[config.mk]
export PLATFORM = ihp-sg13g2
export DESIGN_NAME = pulse_stretcher_flat
export DESIGN_NICKNAME = d
export VERILOG_FILES = /design/src/rtl/pulse_stretcher_if.sv /design/src/rtl/pulse_stretcher.sv /design/src/flat_wrapper.sv
export SDC_FILE = /design/constraint.sdc
export NUM_CORES = 1
export LEC_CHECK = 0
export ABC_CLOCK_PERIOD_IN_PS = 1000
export BUFFER_PORTS_ARGS = -buffer_cell sg13g2_buf_4
export CAP_MARGIN = 20
export CORE_ASPECT_RATIO = 0.9
export CORE_MARGIN = 22
export CORE_UTILIZATION = 30
export DETAILED_ROUTE_END_ITERATION = 10
export GPL_TIMING_DRIVEN = 0
export MAX_ROUTING_LAYER = Metal4
export SLEW_MARGIN = 25
export SYNTH_ARGS = -nofsm -noshare
export SYNTH_HDL_FRONTEND = slang
export SYNTH_SLANG_ARGS = --single-unit
[constraint.sdc]
create_clock -name clk -period 1 [get_ports clk]
set_input_delay 0.2 -clock clk [delete_from_list [all_inputs] [get_ports clk]]
set_output_delay 0.2 -clock clk [all_outputs]
set_load 0.01 [all_outputs]
[src/rtl/pulse_stretcher_if.sv]
`default_nettype none
// +----------------------------------------------------------------------------+
// | Module   : pulse_stretcher_if                                              |
// | Brief    : Event/pulse signal bundle for pulse_stretcher                   |
// | Revision : 1.0                                                             |
// +----------------------------------------------------------------------------+
interface pulse_stretcher_if #(
    parameter int QUEUE_DEPTH = 7
);
    localparam int c_PEND_W = $clog2(QUEUE_DEPTH + 1);

    logic                sig_event;
    logic                clr_ovf;
    logic                out;
    logic                busy;
    logic [c_PEND_W-1:0] pending;
    logic                overflow;

    modport master (
        output sig_event,
        output clr_ovf,
        input  out,
        input  busy,
        input  pending,
        input  overflow
    );

    modport slave (
        input  sig_event,
        input  clr_ovf,
        output out,
        output busy,
        output pending,
        output overflow
    );
endinterface
`default_nettype wire

[src/rtl/pulse_stretcher.sv]
`default_nettype none
// +----------------------------------------------------------------------------+
// | Module   : pulse_stretcher                                                 |
// | Brief    : Turns event strobes into fixed-width pulses with a low gap;     |
// |            STRETCH_QUEUE_EN enables queuing of events during a pulse.      |
// | Revision : 1.0                                                             |
// +----------------------------------------------------------------------------+
module pulse_stretcher #(
    parameter int HIGH_CYCLES = 1000,
    parameter int LOW_CYCLES  = 1000,
    parameter int QUEUE_DEPTH = 7
) (
    input  wire logic        clk,
    input  wire logic        rst,
    pulse_stretcher_if.slave bus
);

    localparam int c_MAX_CYCLES = (HIGH_CYCLES > LOW_CYCLES) ? HIGH_CYCLES : LOW_CYCLES;
    localparam int c_CNT_W      = (c_MAX_CYCLES > 1) ? $clog2(c_MAX_CYCLES) : 1;
    localparam int c_PEND_W     = $clog2(QUEUE_DEPTH + 1);

    localparam logic [c_CNT_W-1:0] c_HIGH_LOAD = c_CNT_W'(HIGH_CYCLES - 1);
    localparam logic [c_CNT_W-1:0] c_LOW_LOAD  = c_CNT_W'(LOW_CYCLES - 1);

    localparam logic [1:0] c_IDLE = 2'd0;
    localparam logic [1:0] c_HIGH = 2'd1;
    localparam logic [1:0] c_GAP  = 2'd2;

    logic [1:0]         r_state;
    logic [1:0]         w_state_nxt;
    logic [c_CNT_W-1:0] r_cnt;
    logic [c_CNT_W-1:0] w_cnt_nxt;
    logic               r_out;
    logic               w_out_nxt;
    logic               r_overflow;
    logic               w_overflow_nxt;

    logic               w_gap_done;
    logic               w_pend_nz;
    logic               w_direct;
    logic               w_enq_req;
    logic               w_ovf_set;

    assign w_gap_done = (r_state == c_GAP) && (r_cnt == '0);

    // An event starts a pulse directly only when nothing queued is ahead of it
    assign w_direct  = bus.sig_event &&
                       ((r_state == c_IDLE) || (w_gap_done && !w_pend_nz));
    assign w_enq_req = bus.sig_event && !w_direct;

`ifdef STRETCH_QUEUE_EN
    localparam logic [c_PEND_W-1:0] c_DEPTH = c_PEND_W'(QUEUE_DEPTH);

    logic [c_PEND_W-1:0] r_pending;
    logic [c_PEND_W-1:0] w_pending_nxt;
    logic                w_deq;
    logic                w_enq;

    assign w_pend_nz = (r_pending != '0);
    assign w_deq     = w_gap_done && w_pend_nz;
    // A dequeue on the same edge frees the slot, so a full queue still accepts
    assign w_ovf_set = w_enq_req && (r_pending == c_DEPTH) && !w_deq;
    assign w_enq     = w_enq_req && !w_ovf_set;

    always_comb begin
        w_pending_nxt = r_pending;
        case ({w_enq, w_deq})
            2'b10:   w_pending_nxt = r_pending + 1'b1;
            2'b01:   w_pending_nxt = r_pending - 1'b1;
            default: w_pending_nxt = r_pending;
        endcase
    end

    always_ff @(posedge clk) begin
        if (rst) begin
            r_pending <= '0;
        end else begin
            r_pending <= w_pending_nxt;
        end
    end

    assign bus.pending = r_pending;
`else
    assign w_pend_nz   = 1'b0;
    assign w_ovf_set   = w_enq_req;
    assign bus.pending = {c_PEND_W{1'b0}};
`endif

    // State register
    always_ff @(posedge clk) begin
        if (rst) begin
            r_state    <= c_IDLE;
            r_cnt      <= '0;
            r_out      <= 1'b0;
            r_overflow <= 1'b0;
        end else begin
            r_state    <= w_state_nxt;
            r_cnt      <= w_cnt_nxt;
            r_out      <= w_out_nxt;
            r_overflow <= w_overflow_nxt;
        end
    end

    // Next-state logic
    always_comb begin
        w_state_nxt = r_state;
        w_cnt_nxt   = r_cnt;
        case (r_state)
            c_IDLE: begin
                if (bus.sig_event) begin
                    w_state_nxt = c_HIGH;
                    w_cnt_nxt   = c_HIGH_LOAD;
                end
            end
            c_HIGH: begin
                if (r_cnt == '0) begin
                    w_state_nxt = c_GAP;
                    w_cnt_nxt   = c_LOW_LOAD;
                end else begin
                    w_cnt_nxt = r_cnt - 1'b1;
                end
            end
            c_GAP: begin
                if (r_cnt == '0) begin
                    if (w_pend_nz || bus.sig_event) begin
                        w_state_nxt = c_HIGH;
                        w_cnt_nxt   = c_HIGH_LOAD;
                    end else begin
                        w_state_nxt = c_IDLE;
                    end
                end else begin
                    w_cnt_nxt = r_cnt - 1'b1;
                end
            end
            default: begin
                w_state_nxt = c_IDLE;
                w_cnt_nxt   = '0;
            end
        endcase
    end

    // Output logic; out is registered from the upcoming state
    always_comb begin
        w_out_nxt      = (w_state_nxt == c_HIGH);
        w_overflow_nxt = r_overflow;
        if (w_ovf_set) begin
            w_overflow_nxt = 1'b1;
        end else if (bus.clr_ovf) begin
            w_overflow_nxt = 1'b0;
        end
    end

    assign bus.out      = r_out;
    assign bus.busy     = (r_state != c_IDLE);
    assign bus.overflow = r_overflow;

endmodule
`default_nettype wire

[src/flat_wrapper.sv]
// flat-port wrapper written by rule: the top's interface ports become plain ports
module pulse_stretcher_flat 
#(
    parameter int HIGH_CYCLES = 1000,
    parameter int LOW_CYCLES  = 1000,
    parameter int QUEUE_DEPTH = 7
)
  (clk, rst, bus_sig_event, bus_clr_ovf, bus_out, bus_busy, bus_pending, bus_overflow);
  pulse_stretcher_if #(.QUEUE_DEPTH(QUEUE_DEPTH)) bus_i ();
  input  wire logic clk;
  input  wire logic rst;
  input wire logic [$bits(bus_i.sig_event)-1:0] bus_sig_event;
  input wire logic [$bits(bus_i.clr_ovf)-1:0] bus_clr_ovf;
  output wire logic [$bits(bus_i.out)-1:0] bus_out;
  output wire logic [$bits(bus_i.busy)-1:0] bus_busy;
  output wire logic [$bits(bus_i.pending)-1:0] bus_pending;
  output wire logic [$bits(bus_i.overflow)-1:0] bus_overflow;
  assign bus_i.sig_event = bus_sig_event;
  assign bus_i.clr_ovf = bus_clr_ovf;
  assign bus_out = bus_i.out;
  assign bus_busy = bus_i.busy;
  assign bus_pending = bus_i.pending;
  assign bus_overflow = bus_i.overflow;
  pulse_stretcher #(.HIGH_CYCLES(HIGH_CYCLES), .LOW_CYCLES(LOW_CYCLES), .QUEUE_DEPTH(QUEUE_DEPTH)) u_core (.clk(clk), .rst(rst), .bus(bus_i));
endmodule
Word level (Yosys, flattened, before mapping)
Cells that the tools add are included.
{ "totals": {"ff_bits": 14, "in_bits": 4, "out_inout_bits": 6} }
{ "classes": {"addsub": 1, "n_eq_ne": 3, "mux": 11, "reduce_logical": 9} }
{ "ops": {"columns": ["operator", "count"], "rows": [
  ["10-bit 2-to-1 mux", 3],
  ["10-bit one-hot mux with 3 select lines", 1],
  ["10-bit logical NOT", 1],
  ["10-bit by 1-bit subtractor with 10-bit output, second input constant", 1],
  ["2-bit 2-to-1 mux", 3],
  ["2-bit one-hot mux with 3 select lines", 1],
  ["2-bit by 1-bit equality test with 1-bit output, second input constant", 2],
  ["2-bit nonzero test", 2],
  ["1-bit logical AND", 3],
  ["1-bit 2-to-1 mux", 3],
  ["2-bit equality test, second input constant", 1],
  ["2-bit logical NOT", 1],
  ["1-bit logical NOT", 1],
  ["1-bit logical OR", 1]
]} }

Longest topological paths before layout
Gate-level depths: netlist of run 1.
{ "logic_depth": {"word_depth": 7, "depth_mapped": 5} }

Worst setup path after synthesis of run 1
Ideal clock, no wire load.
{ "synth_timing": {"kind": "reg-to-reg", "from": "reg u_core.r_cnt[4]", "to": "reg u_core.r_cnt[2]", "t_arrival_ns": 0.893, "setup_slack_ns": -0.012, "path_stages_with_launch": 6, "n_path_buf": 1, "period_less_slack_ns": 1.012, "cell_sequence": "dfrbpq_1 nor4_2 nand3_1 buf_4 mux2_1 a21o_1"} }
{ "synth_via": {"elab_chain_cells": 3} }
{ "synth_lines": {"columns": ["item", "line_no", "text"], "rows": [
  ["start: declaration", "pulse_stretcher.sv:31", "logic [c_CNT_W-1:0] r_cnt;"],
  ["start signal: assignment", "pulse_stretcher.sv:98", "r_cnt <= w_cnt_nxt;"],
  ["10-bit logical NOT (*)", "pulse_stretcher.sv:116, pulse_stretcher.sv:124", null],
  ["10-bit 2-to-1 mux (on tied branches)", "pulse_stretcher.sv:124, pulse_stretcher.sv:116", null],
  ["10-bit one-hot mux with 3 select lines (*)", "pulse_stretcher.sv:108", "case (r_state)"]
]} }
Every way passes the cells marked *; elsewhere a longest branch is shown, timed or not.
A chain may end at the register's enable or synchronous reset.

Worst setup path after layout of run 1
{ "layout_timing": {"from": "reg u_core.r_cnt[3]", "to": "reg u_core.r_cnt[9]"} }
{ "layout_via": {"elab_chain_cells": 3} }
{ "layout_lines": {"columns": ["item", "line_no"], "rows": [
  ["10-bit by 1-bit subtractor with 10-bit output or 10-bit logical NOT (tied branches)", null],
  ["10-bit 2-to-1 mux (on tied branches)", "pulse_stretcher.sv:124, pulse_stretcher.sv:116"],
  ["10-bit one-hot mux with 3 select lines (*)", "pulse_stretcher.sv:108"]
]} }
Marked as above.

==> summary.txt, run 1 <==
Floorplanning
  • Core Region: 5290 µm²
  • Initial Util: 0.311
  • Die X: 122 µm
  • Site Rows: 18
  • Die Ht: 114 µm
  • Number of primary I/O pins: 10
  • Tap Cells: 0
  • Floorplan die area: 13900 µm²

Layout
  • Util after Layout: 0.404
  • Combined area of the multi-input logic cells: 938 µm²
  • Filler Cells Inserted: 348
  • Count of non-filler cells in the finished layout: 157
  • Fin area: 2140 µm²
  • Share of cells above drive strength 1: 0.229
  • Layout net count: 162
  • Diode insertion count for antenna repair: 0
  • Storage element area: 648 µm²
  • Signed area change from the synthesized netlist to the final layout: 30.1%

Route
  • Antenna-violating nets left: 0
  • Detailed Routing Iterations Pass 1: 4
  • DR vias: 979
  • Number of DRC markers in iteration 0: 77
  • Routed wire length: 3.63 mm
  • Routed via count divided by cell count: 6.24
  • WL per Instance: 23.1 µm
  • DRC violations left: 0

Synth
  • Area share of the leading cell type in the synthesized netlist: 0.387
  • Cell taking the most area after synthesis: sg13g2_dfrbpq_1
  • Synth Area per Inst: 14.2 µm²
  • Largest cells by area after synthesis: sg13g2_dfrbpq_1 39%, sg13g2_nand3_1 7.2%, sg13g2_a21oi_1 6.1%
  • Synthesized area: 1640 µm²
  • Synth Warn #: 1
  • Sequential-to-total area share from yosys stat: 0.387
  • Number of standard cells after synthesis: 116
  • Flip-flop and latch count after synthesis: 13
  • Netlist cell types: 29

Worst setup path
  • Setup crit start kind: flip-flop
  • Arrival time reported for the critical path endpoint: 1.13 ns
  • Type of the worst setup path: flip-flop to flip-flop
  • Sort of element at the end of the critical path: flip-flop
  • Critical path data required time: 1.04 ns
  • Largest fanout on the critical path: 3

STA
  • Count of endpoints failing hold in the final timing report: 0
  • Relative slew slack: 0.926
  • Measured slew at the worst slew-check pin: 0.185 ns
  • Worst Setup Slack, final: -0.0952 ns
  • Time the final worst path needs with I/O delays and setup: 1.10 ns
  • Final-layout worst hold slack: 0.225 ns
  • Pins over their fanout limit: 0
  • Max Fclk: 913 MHz
  • Number of endpoints failing setup at the final stage: 9
  • Worst Clk Skew: 0.00823 ns
  • Setup repair after global routing missed its margin: yes
  • Period utilisation layout: 1.10
  • Final Max Slew Viols: 0

Clock network
  • CTS tree: built
  • Clock Tree Buf Depth: 2
  • Number of buffers added to fix hold violations after cts: 0
  • Total number of H-tree levels: 1
  • Clock buffer count from CTS: 3
  • CTS root buf: sg13g2_buf_4
  • Latest clock arrival within the worst-skew pair: 0.18 ns
  • CTS Sinks: 13
  • Clock Pin Slew Worst Setup and Hold Paths: 0.06 ns

Placed design
  • Detailed Place HPWL: 2.50 mm
  • RePlAce Congestion: 0.592
  • Instance count after placement with tap cells included: 141
  • Port bufs: 6
  • Instance area after placement: 1870 µm²

Outcome
  • Failing checks: negative setup slack
  • Outcome: finished, violations left

Power and ir drop
  • Largest voltage drop on the vdd net: 4260 µV
  • Pwr dens: 682 nW/µm²
  • Leak Pwr: 206 nW
  • Total chip power: 1.46 mW

Hold path
  • Class of the tightest hold or removal check: primary input to flip-flop

GRT
  • GR Overflow Total: 0
  • Global-route wire length before repair: 5.88 mm
  • Largest net degree at the start of global routing: 9
  • Initial antenna violation count: 0
  • Vias in the first global route: 988
  • Overall track demand over capacity in global routing: 0.0540

Job
  • Number of max-cap violations: 0
[registers in the layout, indices dropped and copies added (netlist names)]
register / cells
u_core.bus.out: 1
u_core.bus.overflow: 1
u_core.r_cnt: 10
u_core.r_state: 1
[through the flow]
stage / worst slack [ns] / setup TNS, ns
6_report: -0.0952 / -0.365
5_1_grt: -0.128 / -0.806
4_1_cts: -0.0697 / -0.275
3_5_place_dp: -0.247 / -1.99
3_3_place_gp: -0.0900 / -0.416
2_1_floorplan: 0.0244 / 0
[synthesized netlist by cell type, drive strengths merged]
cell type / n
dfrbpq: 13
nand3: 13
a21oi: 11
nor2: 9
o21ai: 9
buf: 8
inv: 5
nand2: 5
nand2b: 5
nor3: 5
nor4: 5
a21o: 4
nand4: 4
nor2b: 4
mux2: 3
a221oi: 2
xnor2: 2
and2: 1
and3: 1
and4: 1
or2: 1
or3: 1
or4: 1
tiehi: 1
tielo: 1
xor2: 1
[layer usage]
metal	vias up	track usage	wire, µm
Metal2	444	0.0972	1780
Metal4	0	0.00281	198
Metal1	492	-	-
Metal5	-	-	0
Metal3	43	0.0601	1650
[power breakdown]
part           internal (mW)  switching [mW]  total, mW
Combinational          0.199           0.193      0.392
Clock                  0.114           0.124      0.239
Sequential             0.782          0.0458      0.828
Total                   1.10           0.363       1.46
[placed cells by master, fill, tap and decap left out, types with 5 or more instances in the layout]
cell and n:
sg13g2_tiehi 13, sg13g2_buf_2 6, sg13g2_buf_1 15, sg13g2_nand3_1 13
sg13g2_o21ai_1 9, sg13g2_nand2b_1 5, sg13g2_buf_4 10, sg13g2_a21oi_1 9
sg13g2_nor2_1 7, sg13g2_dfrbpq_2 6, sg13g2_dfrbpq_1 7
[what timing repair did]
action	4_1_cts	5_1_grt
pin swaps	10	7
setup endpoints to repair	14	14
resized for setup	19	10
setup buffers	10	2
[area by class of cell]
class                      instances  share of cell area
buffer                             8              0.0314
clock buffer                       3              0.0204
clock inverter                     1             0.00254
inverter                           5              0.0144
multi-input combinational         88               0.439
sequential                        13               0.303
tie                               16              0.0543
timing repair buffer              23               0.136
[worst max-delay path, stage by stage (launching register included)]
cell	delay [ns]
sg13g2_dfrbpq_2	0.20
sg13g2_nor4_2	0.20
sg13g2_buf_2	0.14
sg13g2_buf_2	0.08
sg13g2_nand3_1	0.09
sg13g2_xor2_1	0.12
sg13g2_a221oi_1	0.12
[path summary, 6_finish.rpt]
check | slack, ns | to | start | depth (start not counted)
worst min register to register | 0.29 | u_core.bus.overflow$_SDFFE_PP0P_ | u_core.bus.overflow$_SDFFE_PP0P_ | 2
worst min-delay path | 0.23 | u_core.bus.overflow$_SDFFE_PP0P_ | bus_clr_ovf | 4
worst max-delay path | -0.1 | u_core.r_cnt[9]$_SDFF_PP0_ | u_core.r_cnt[3]$_SDFF_PP0_ | 6
worst max register to register | -0.1 | u_core.r_cnt[9]$_SDFF_PP0_ | u_core.r_cnt[3]$_SDFF_PP0_ | 6
[cells by family after synthesis]
logic type	count (synthesis)	synth area share
multiplexers	3	0.0331
AO/OA/AOI/OAI	26	0.159
AND/OR/NAND/NOR	56	0.328
other	2	0.00883
buffers and inverters	13	0.0574
flip-flops	13	0.387
XOR/XNOR	3	0.0265
(Power assumes the default switching activity.)
==> inputs of run 2 (changes only) <==
SETUP_SLACK_MARGIN = 0.4   (was default)
==> run 2 against run 1 <==
Effect of this change: the run still ends with negative setup slack unresolved; critical endpoint is now u_core.r_cnt[2]$_SDFF_PP0_; via count rose by 8.7%; clock-buffer cell count did not move; largest cell class unchanged; die area did not move; critical path depth rose by 1; core utilization rose by 3.2 points; sequential cell count did not move.
==> summary.txt, run 2 (synthesis gave the netlist of run 1 again) <==
Layout
  • Most common library cell in the layout ignoring fill and taps: sg13g2_buf_1
  • Diode insertion count for antenna repair: 0 (unchanged)
  • Layout net count: 177 (+9.3%)
  • Commonest cells after routing, fill and taps aside: 25 x sg13g2_buf_1, 13 x sg13g2_nand3_1, 13 x sg13g2_tiehi
  • Signed area change from the synthesized netlist to the final layout: 40.5%
  • Number of flip-flops in the largest register: 10 (unchanged)
  • Most flop-heavy register: u_core.r_cnt
  • Share of cells above drive strength 1: 0.256 (+0.0265)

Worst setup path
  • Endpoint of the worst-slack reg-to-reg timing path: u_core.r_cnt[2]$_SDFF_PP0_
  • Type of the worst setup path: flip-flop to flip-flop
  • Critical register-to-register path startpoint: u_core.r_cnt[1]$_SDFF_PP0_
  • Largest fanout on the critical path: 5 (+2)
  • Worst R2R Path Depth: 7 (+1)
  • Arrival time reported for the critical path endpoint: 1.18 ns (+0.05 ns)
  • Critical path data required time: 1.06 ns (+0.02 ns)
  • Internal reg-to-reg setup slack: -0.12 ns (-0.02 ns)
  • Sort of element at the end of the critical path: flip-flop
  • Setup crit start kind: flip-flop

Clock network
  • CTS root buf: sg13g2_buf_4
  • Clock Tree Buf Depth: 2 (unchanged)
  • Number of buffers added to fix hold violations after cts: 0 (unchanged)
  • Clock Pin Slew Worst Setup and Hold Paths: 0.05 ns (about the same)
  • Clock buffer count from CTS: 3 (unchanged)
  • Latest clock arrival within the worst-skew pair: 0.18 ns (about the same)
  • Total number of H-tree levels: 1 (unchanged)
  • CTS Sinks: 13 (unchanged)
  • CTS tree: built

GRT
  • Busiest metal layer after global routing: Metal2
  • Largest net degree at the start of global routing: 9 (unchanged)
  • Vias in the first global route: 970 (-1.8%)
  • GR Overflow Total: 0 (unchanged)
  • Metal2 layer usage reported by global route: 0.0982 (+0.00105)
  • Metal3 global-route usage: 0.0548 (-0.00530)
  • Metal4 capacity usage during global routing: 0.00561 (+0.00281)
  • Overall track demand over capacity in global routing: 0.0531 (-0.000950)
  • Global-route wire length before repair: 5.94 mm (+1.1%)
  • Initial antenna violation count: 0 (unchanged)

STA
  • Final Max Slew Viols: 0 (unchanged)
  • Worst Setup Slack, final: -0.119 ns (-0.0234 ns)
  • Max Fclk: 894 MHz (-2.1%)
  • Relative slew slack: 0.900 (-0.0260)
  • Setup repair after global routing missed its margin: yes
  • Worst Clk Skew: 0.00213 ns (-0.00610 ns)
  • Aggregate negative setup slack: -1.14 ns (-0.771 ns)
  • Number of endpoints failing setup at the final stage: 13 (+4)
  • Count of endpoints failing hold in the final timing report: 0 (unchanged)
  • Time the final worst path needs with I/O delays and setup: 1.12 ns (+0.0234 ns)
  • Measured slew at the worst slew-check pin: 0.250 ns (+0.0651 ns)
  • Pins over their fanout limit: 0 (unchanged)
  • Final-layout worst hold slack: 0.228 ns (+0.00245 ns)
  • Period utilisation layout: 1.12 (+0.0234)

Route
  • DR vias: 1064 (+8.7%)
  • Routed via count divided by cell count: 6.19 (-0.80%)
  • WL per Instance: 23.1 µm (+0.16%)
  • Number of DRC markers in iteration 0: 116 (+51%)
  • Detailed Routing Iterations Pass 1: 4 (unchanged)
  • Routed wire length: 3.98 mm (+9.7%)
  • DRC violations left: 0 (unchanged)
  • Antenna-violating nets left: 0 (unchanged)

Power and ir drop
  • Largest voltage drop on the vdd net: 3110 µV (-27%)
  • Pwr dens: 653 nW/µm² (-4.3%)
  • Leak Pwr: 200 nW (-3.3%)
  • Total chip power: 1.51 mW (+3.4%)

Hold path
  • Worst min-delay path startpoint: bus_clr_ovf
  • Worst hold path cell count: 4 (unchanged)
  • WHS Endpoint: u_core.bus.overflow$_SDFFE_PP0P_
  • Class of the tightest hold or removal check: primary input to flip-flop

Floorplanning
  • Site Rows: 18 (unchanged)
  • Core Region: 5290 µm² (unchanged)
  • Initial Util: 0.311 (unchanged)
  • Die Ht: 114 µm (unchanged)
  • Number of primary I/O pins: 10 (unchanged)
  • Floorplan die area: 13900 µm² (unchanged)
  • Tap Cells: 0 (unchanged)
  • Die X: 122 µm (unchanged)

Placed design
  • RePlAce Congestion: 0.592 (about the same)
  • Pre-CTS WS: -0.240 ns (+0.00678 ns)
  • Port bufs: 6 (unchanged)
  • Detailed Place HPWL: 2.46 mm (-1.7%)

Job
  • Number of max-cap violations: 0 (unchanged)

Outcome
  • Failing checks: negative setup slack
  • Outcome: finished, violations left
==> run 2: changes by cell type in the layout (fill, tap and decap cells not counted) <==
cell,change
sg13g2_buf_2,+3
sg13g2_a21oi_2,+1
sg13g2_buf_1,+10
sg13g2_inv_2,-2
sg13g2_nor2_1,+1
sg13g2_dfrbpq_1,-3
sg13g2_nor2_2,-1
sg13g2_buf_8,+3
sg13g2_a21oi_1,-1
sg13g2_inv_4,+2
sg13g2_buf_4,-1
sg13g2_dfrbpq_2,+3
==> run 2: per-stage QoR <==
step	util	area (µm²)	std cells
2_1_floorplan	-	1760	130
3_3_place_gp	0.348	1840	136
3_5_place_dp	0.355	1880	141
4_1_cts	0.409	2160	160
5_1_grt	0.437	2310	172
6_report	0.437	2310	172
==> run 2: power by group <==
part | internal [mW] | switching [mW]
Combinational | 0.233 | 0.216
Clock | 0.114 | 0.115
Sequential | 0.786 | 0.0436
Total | 1.13 | 0.375
==> run 2: what timing repair did <==
item | CTS | global route
setup endpoints to repair | 16 | 16
setup buffers | 15 | 12
gates resized for setup | 23 | 12
pin swaps | 10 | 6
==> run 2: metal layers <==
metal | vias up | routed length [µm]
Metal5 | - | 0
Metal3 | 65 | 1650
Metal2 | 480 | 1980
Metal4 | 0 | 352
Metal1 | 519 | -
==> run 2: cell type report <==
| type | count | area [µm²] |
|---|---|---|
| fill | 329 | 2980 |
| buffer | 8 | 67.1 |
| inverter | 5 | 38.1 |
| clock inverter | 1 | 5.44 |
| multi-input combinational | 88 | 940 |
| sequential | 13 | 653 |
| timing repair buffer | 38 | 446 |
| clock buffer | 3 | 43.5 |
| tie | 16 | 116 |
==> run 2: worst max-delay path by stage <==
stage,startpoint,end,cells after the start
detailed placement,u_core.r_cnt[4]$_SDFF_PP0_,u_core.r_cnt[2]$_SDFF_PP0_,6
floorplan,u_core.r_cnt[7]$_SDFF_PP0_,u_core.r_cnt[2]$_SDFF_PP0_,5
CTS,u_core.r_cnt[2]$_SDFF_PP0_,u_core.r_cnt[2]$_SDFF_PP0_,7
finish,u_core.r_cnt[1]$_SDFF_PP0_,u_core.r_cnt[2]$_SDFF_PP0_,7
global placement,u_core.r_cnt[6]$_SDFF_PP0_,u_core.r_cnt[2]$_SDFF_PP0_,5
global route,u_core.r_cnt[1]$_SDFF_PP0_,u_core.r_cnt[2]$_SDFF_PP0_,7
==> run 2: worst max-delay path: stages (launching register included) <==
cell             delay (ns)
sg13g2_dfrbpq_2        0.20
sg13g2_nor4_2          0.16
sg13g2_buf_2           0.13
sg13g2_nand3_1         0.10
sg13g2_buf_4           0.12
sg13g2_buf_16          0.08
sg13g2_mux2_1          0.13
sg13g2_a21o_1          0.10
==> inputs of run 3 (changes only) <==
CORE_AREA = 22 22 85 88   (was default)
CORE_ASPECT_RATIO = default   (was 0.9)
CORE_MARGIN = default   (was 22)
CORE_UTILIZATION = default   (was 30)
DIE_AREA = 0 0 107 110   (was default)
==> run 3 against run 2 <==
Effect of this change: the run still ends with negative setup slack unresolved; power fell by 5.7%; first-iteration DRC count shrank 41%; cell count decreased by 2.3%; worst setup slack worse by 0.027 ns; register-to-register slack worse by 0.03 ns; combinational power is 6.0% lower; via count decreased by 3.8%; cell area decreased by 2.6%; clock power fell by 22%; wire length is 8.4% lower; critical path depth rose by 1; critical endpoint is now u_core.r_cnt[7]$_SDFF_PP0_.
==> summary.txt, run 3 (synthesis gave the netlist of run 1 again) <==
Outcome
  • Outcome: finished, violations left
  • Failing checks: negative setup slack

STA
  • Number of endpoints failing setup at the final stage: 13 (unchanged)
  • Final Max Slew Viols: 0 (unchanged)
  • Pins over their fanout limit: 0 (unchanged)
  • Max Fclk: 873 MHz (-2.4%)
  • Final-layout worst hold slack: 0.231 ns (+0.00297 ns)
  • Relative slew slack: 0.890 (-0.0106)
  • Aggregate negative setup slack: -1.43 ns (-0.290 ns)
  • Period utilisation layout: 1.15 (+0.0272)
  • Time the final worst path needs with I/O delays and setup: 1.15 ns (+0.0272 ns)
  • Worst Clk Skew: 0.00184 ns (-0.000291 ns)
  • Setup repair after global routing missed its margin: yes
  • Measured slew at the worst slew-check pin: 0.277 ns (+0.0267 ns)
  • Worst Setup Slack, final: -0.146 ns (-0.0272 ns)
  • Count of endpoints failing hold in the final timing report: 0 (unchanged)

Worst setup path
  • Critical Path Slowest Stage Cell: sg13g2_dfrbpq_2
  • Family with the most delay on the worst path: buffers and inverters
  • Internal reg-to-reg setup slack: -0.15 ns (-0.03 ns)
  • Arrival time reported for the critical path endpoint: 1.21 ns (+0.03 ns)
  • Peak per-stage delay on the critical path: 0.21 ns (about the same)
  • Critical path data required time: 1.06 ns (about the same)
  • Critical path buffer and inverter count: 4 (+1)
  • Largest fanout on the critical path: 6 (+1)
  • Sort of element at the end of the critical path: flip-flop
  • Critical path cell sequence: nor4_2, buf_2, buf_1, nand3_1, buf_4, buf_16, a21o_2, nand3_1
  • Setup crit start kind: flip-flop
  • Type of the worst setup path: flip-flop to flip-flop
  • Worst path most repeated cell: sg13g2_nand3_1

Floorplanning
  • Die Ht: 110 µm (-3.7%)
  • Floorplan die area: 11800 µm² (-16%)
  • Tap Cells: 0 (unchanged)
  • Die X: 107 µm (-12%)
  • Initial Util: 0.407 (+0.0961)
  • Number of primary I/O pins: 10 (unchanged)
  • Site Rows: 17 (-1)
  • Core Region: 4040 µm² (-24%)

Clock network
  • Number of buffers added to fix hold violations after cts: 0 (unchanged)
  • Clock Tree Buf Depth: 2 (unchanged)
  • Clock buffer count from CTS: 3 (unchanged)
  • Latest clock arrival within the worst-skew pair: 0.18 ns (about the same)
  • Clock Pin Slew Worst Setup and Hold Paths: 0.08 ns (+0.03 ns)
  • CTS root buf: sg13g2_buf_2
  • CTS tree: built
  • CTS Sinks: 13 (unchanged)
  • Total number of H-tree levels: 1 (unchanged)

Route
  • Antenna-violating nets left: 0 (unchanged)
  • DR vias: 1024 (-3.8%)
  • DRC violations left: 0 (unchanged)
  • Routed wire length on Metal3: 1.34 mm (-19%)
  • Routed via count divided by cell count: 6.10 (-1.5%)
  • Detailed Routing Iterations Pass 1: 4 (unchanged)
  • Metal4 wire len: 264 µm (-25%)
  • Routed wire length: 3.65 mm (-8.4%)
  • Metal2 Wirelength: 2.04 mm (+3.1%)
  • WL per Instance: 21.7 µm (-6.2%)
  • Number of DRC markers in iteration 0: 68 (-41%)

Placed design
  • Pre-CTS WS: -0.234 ns (+0.00588 ns)
  • RePlAce Congestion: 0.567 (-4.2%)
  • Detailed Place HPWL: 2.37 mm (-3.7%)
  • Instance count after placement with tap cells included: 141 (unchanged)
  • Port bufs: 6 (unchanged)
  • Instance area after placement: 1880 µm² (unchanged)

Hold path
  • Class of the tightest hold or removal check: primary input to flip-flop

Layout
  • Fin area: 2250 µm² (-2.6%)
  • Diode insertion count for antenna repair: 0 (unchanged)
  • Share of cells above drive strength 1: 0.250 (-0.00581)
  • Most common library cell in the layout ignoring fill and taps: sg13g2_buf_1
  • Layout net count: 173 (-2.3%)
  • Commonest cells after routing, fill and taps aside: 24 x sg13g2_buf_1, 13 x sg13g2_nand3_1, 13 x sg13g2_tiehi
  • Most flop-heavy register: u_core.r_cnt
  • Signed area change from the synthesized netlist to the final layout: 36.9%
  • Number of flip-flops in the largest register: 10 (unchanged)
  • Count of non-filler cells in the finished layout: 168 (-2.3%)
  • Util after Layout: 0.557 (+0.120)

GRT
  • Vias in the first global route: 958 (-1.2%)
  • Overall track demand over capacity in global routing: 0.0642 (+0.0111)
  • GR Overflow Total: 0 (unchanged)
  • Largest net degree at the start of global routing: 9 (unchanged)
  • Global-route wire length before repair: 5.94 mm (unchanged)
  • Initial antenna violation count: 0 (unchanged)

Power and ir drop
  • Total chip power: 1.42 mW (-5.7%)
  • Largest voltage drop on the vdd net: 4000 µV (+29%)
  • Leak Pwr: 126 nW (-37%)
  • Pwr dens: 632 nW/µm² (-3.2%)

Job
  • Number of max-cap violations: 0 (unchanged)
==> run 3: cell types whose count changed in the layout (fill, tap and decap cells not counted) <==
cell | previous run | this run
sg13g2_buf_4 | 9 | 6
sg13g2_dfrbpq_1 | 4 | 6
sg13g2_dfrbpq_2 | 9 | 7
sg13g2_inv_2 | 0 | 2
sg13g2_inv_4 | 2 | 0
sg13g2_a21o_1 | 4 | 3
sg13g2_a21o_2 | 0 | 1
sg13g2_buf_1 | 25 | 24
sg13g2_buf_2 | 9 | 10
sg13g2_buf_8 | 5 | 4
sg13g2_nor2_1 | 8 | 7
sg13g2_nor2_2 | 1 | 2
sg13g2_nor4_1 | 2 | 1
sg13g2_nor4_2 | 3 | 4
==> run 3: layout make-up <==
type | count | area (µm²)
clock buffers | 3 | 27.2
inverters | 5 | 30.8
fillers | 219 | 1790
repair buffers | 34 | 397
clock inverters | 1 | 5.44
multi-input cells | 88 | 956
plain buffers | 8 | 67.1
tie cells | 16 | 116
flip-flops and latches | 13 | 650
==> run 3: power by group <==
group	switching [mW]	total (mW)	internal, mW
Clock	0.116	0.179	0.0637
Sequential	0.0412	0.820	0.779
Combinational	0.208	0.422	0.214
==> run 3: layer usage <==
layer	part of all wire	track usage
Metal2	0.56	0.135
Metal4	0.072	0.00123
Metal3	0.37	0.0583
Metal5	0	-
==> run 3: final timing paths <==
| check | start | cells after the start | end |
|---|---|---|---|
| worst max-delay path | u_core.r_cnt[1]$_SDFF_PP0_ | 8 | u_core.r_cnt[7]$_SDFF_PP0_ |
| worst min-delay path | bus_clr_ovf | 4 | u_core.bus.overflow$_SDFFE_PP0P_ |
| worst max register to register | u_core.r_cnt[1]$_SDFF_PP0_ | 8 | u_core.r_cnt[7]$_SDFF_PP0_ |
| worst min register to register | u_core.r_cnt[6]$_SDFF_PP0_ | 2 | u_core.r_cnt[6]$_SDFF_PP0_ |
==> run 3: worst min-delay path, cell delays in order <==
cell and delay, ns:
sg13g2_buf_4 0.06, sg13g2_nor2_1 0.03, sg13g2_nand2_1 0.04, sg13g2_o21ai_1 0.05
==> run 3: what timing repair did <==
item	in CTS	in global routing
endpoints found under the setup margin	16	16
setup buffers	19	4
hold endpoints to repair	0	0
pin swaps	10	8
gates resized for setup	27	3
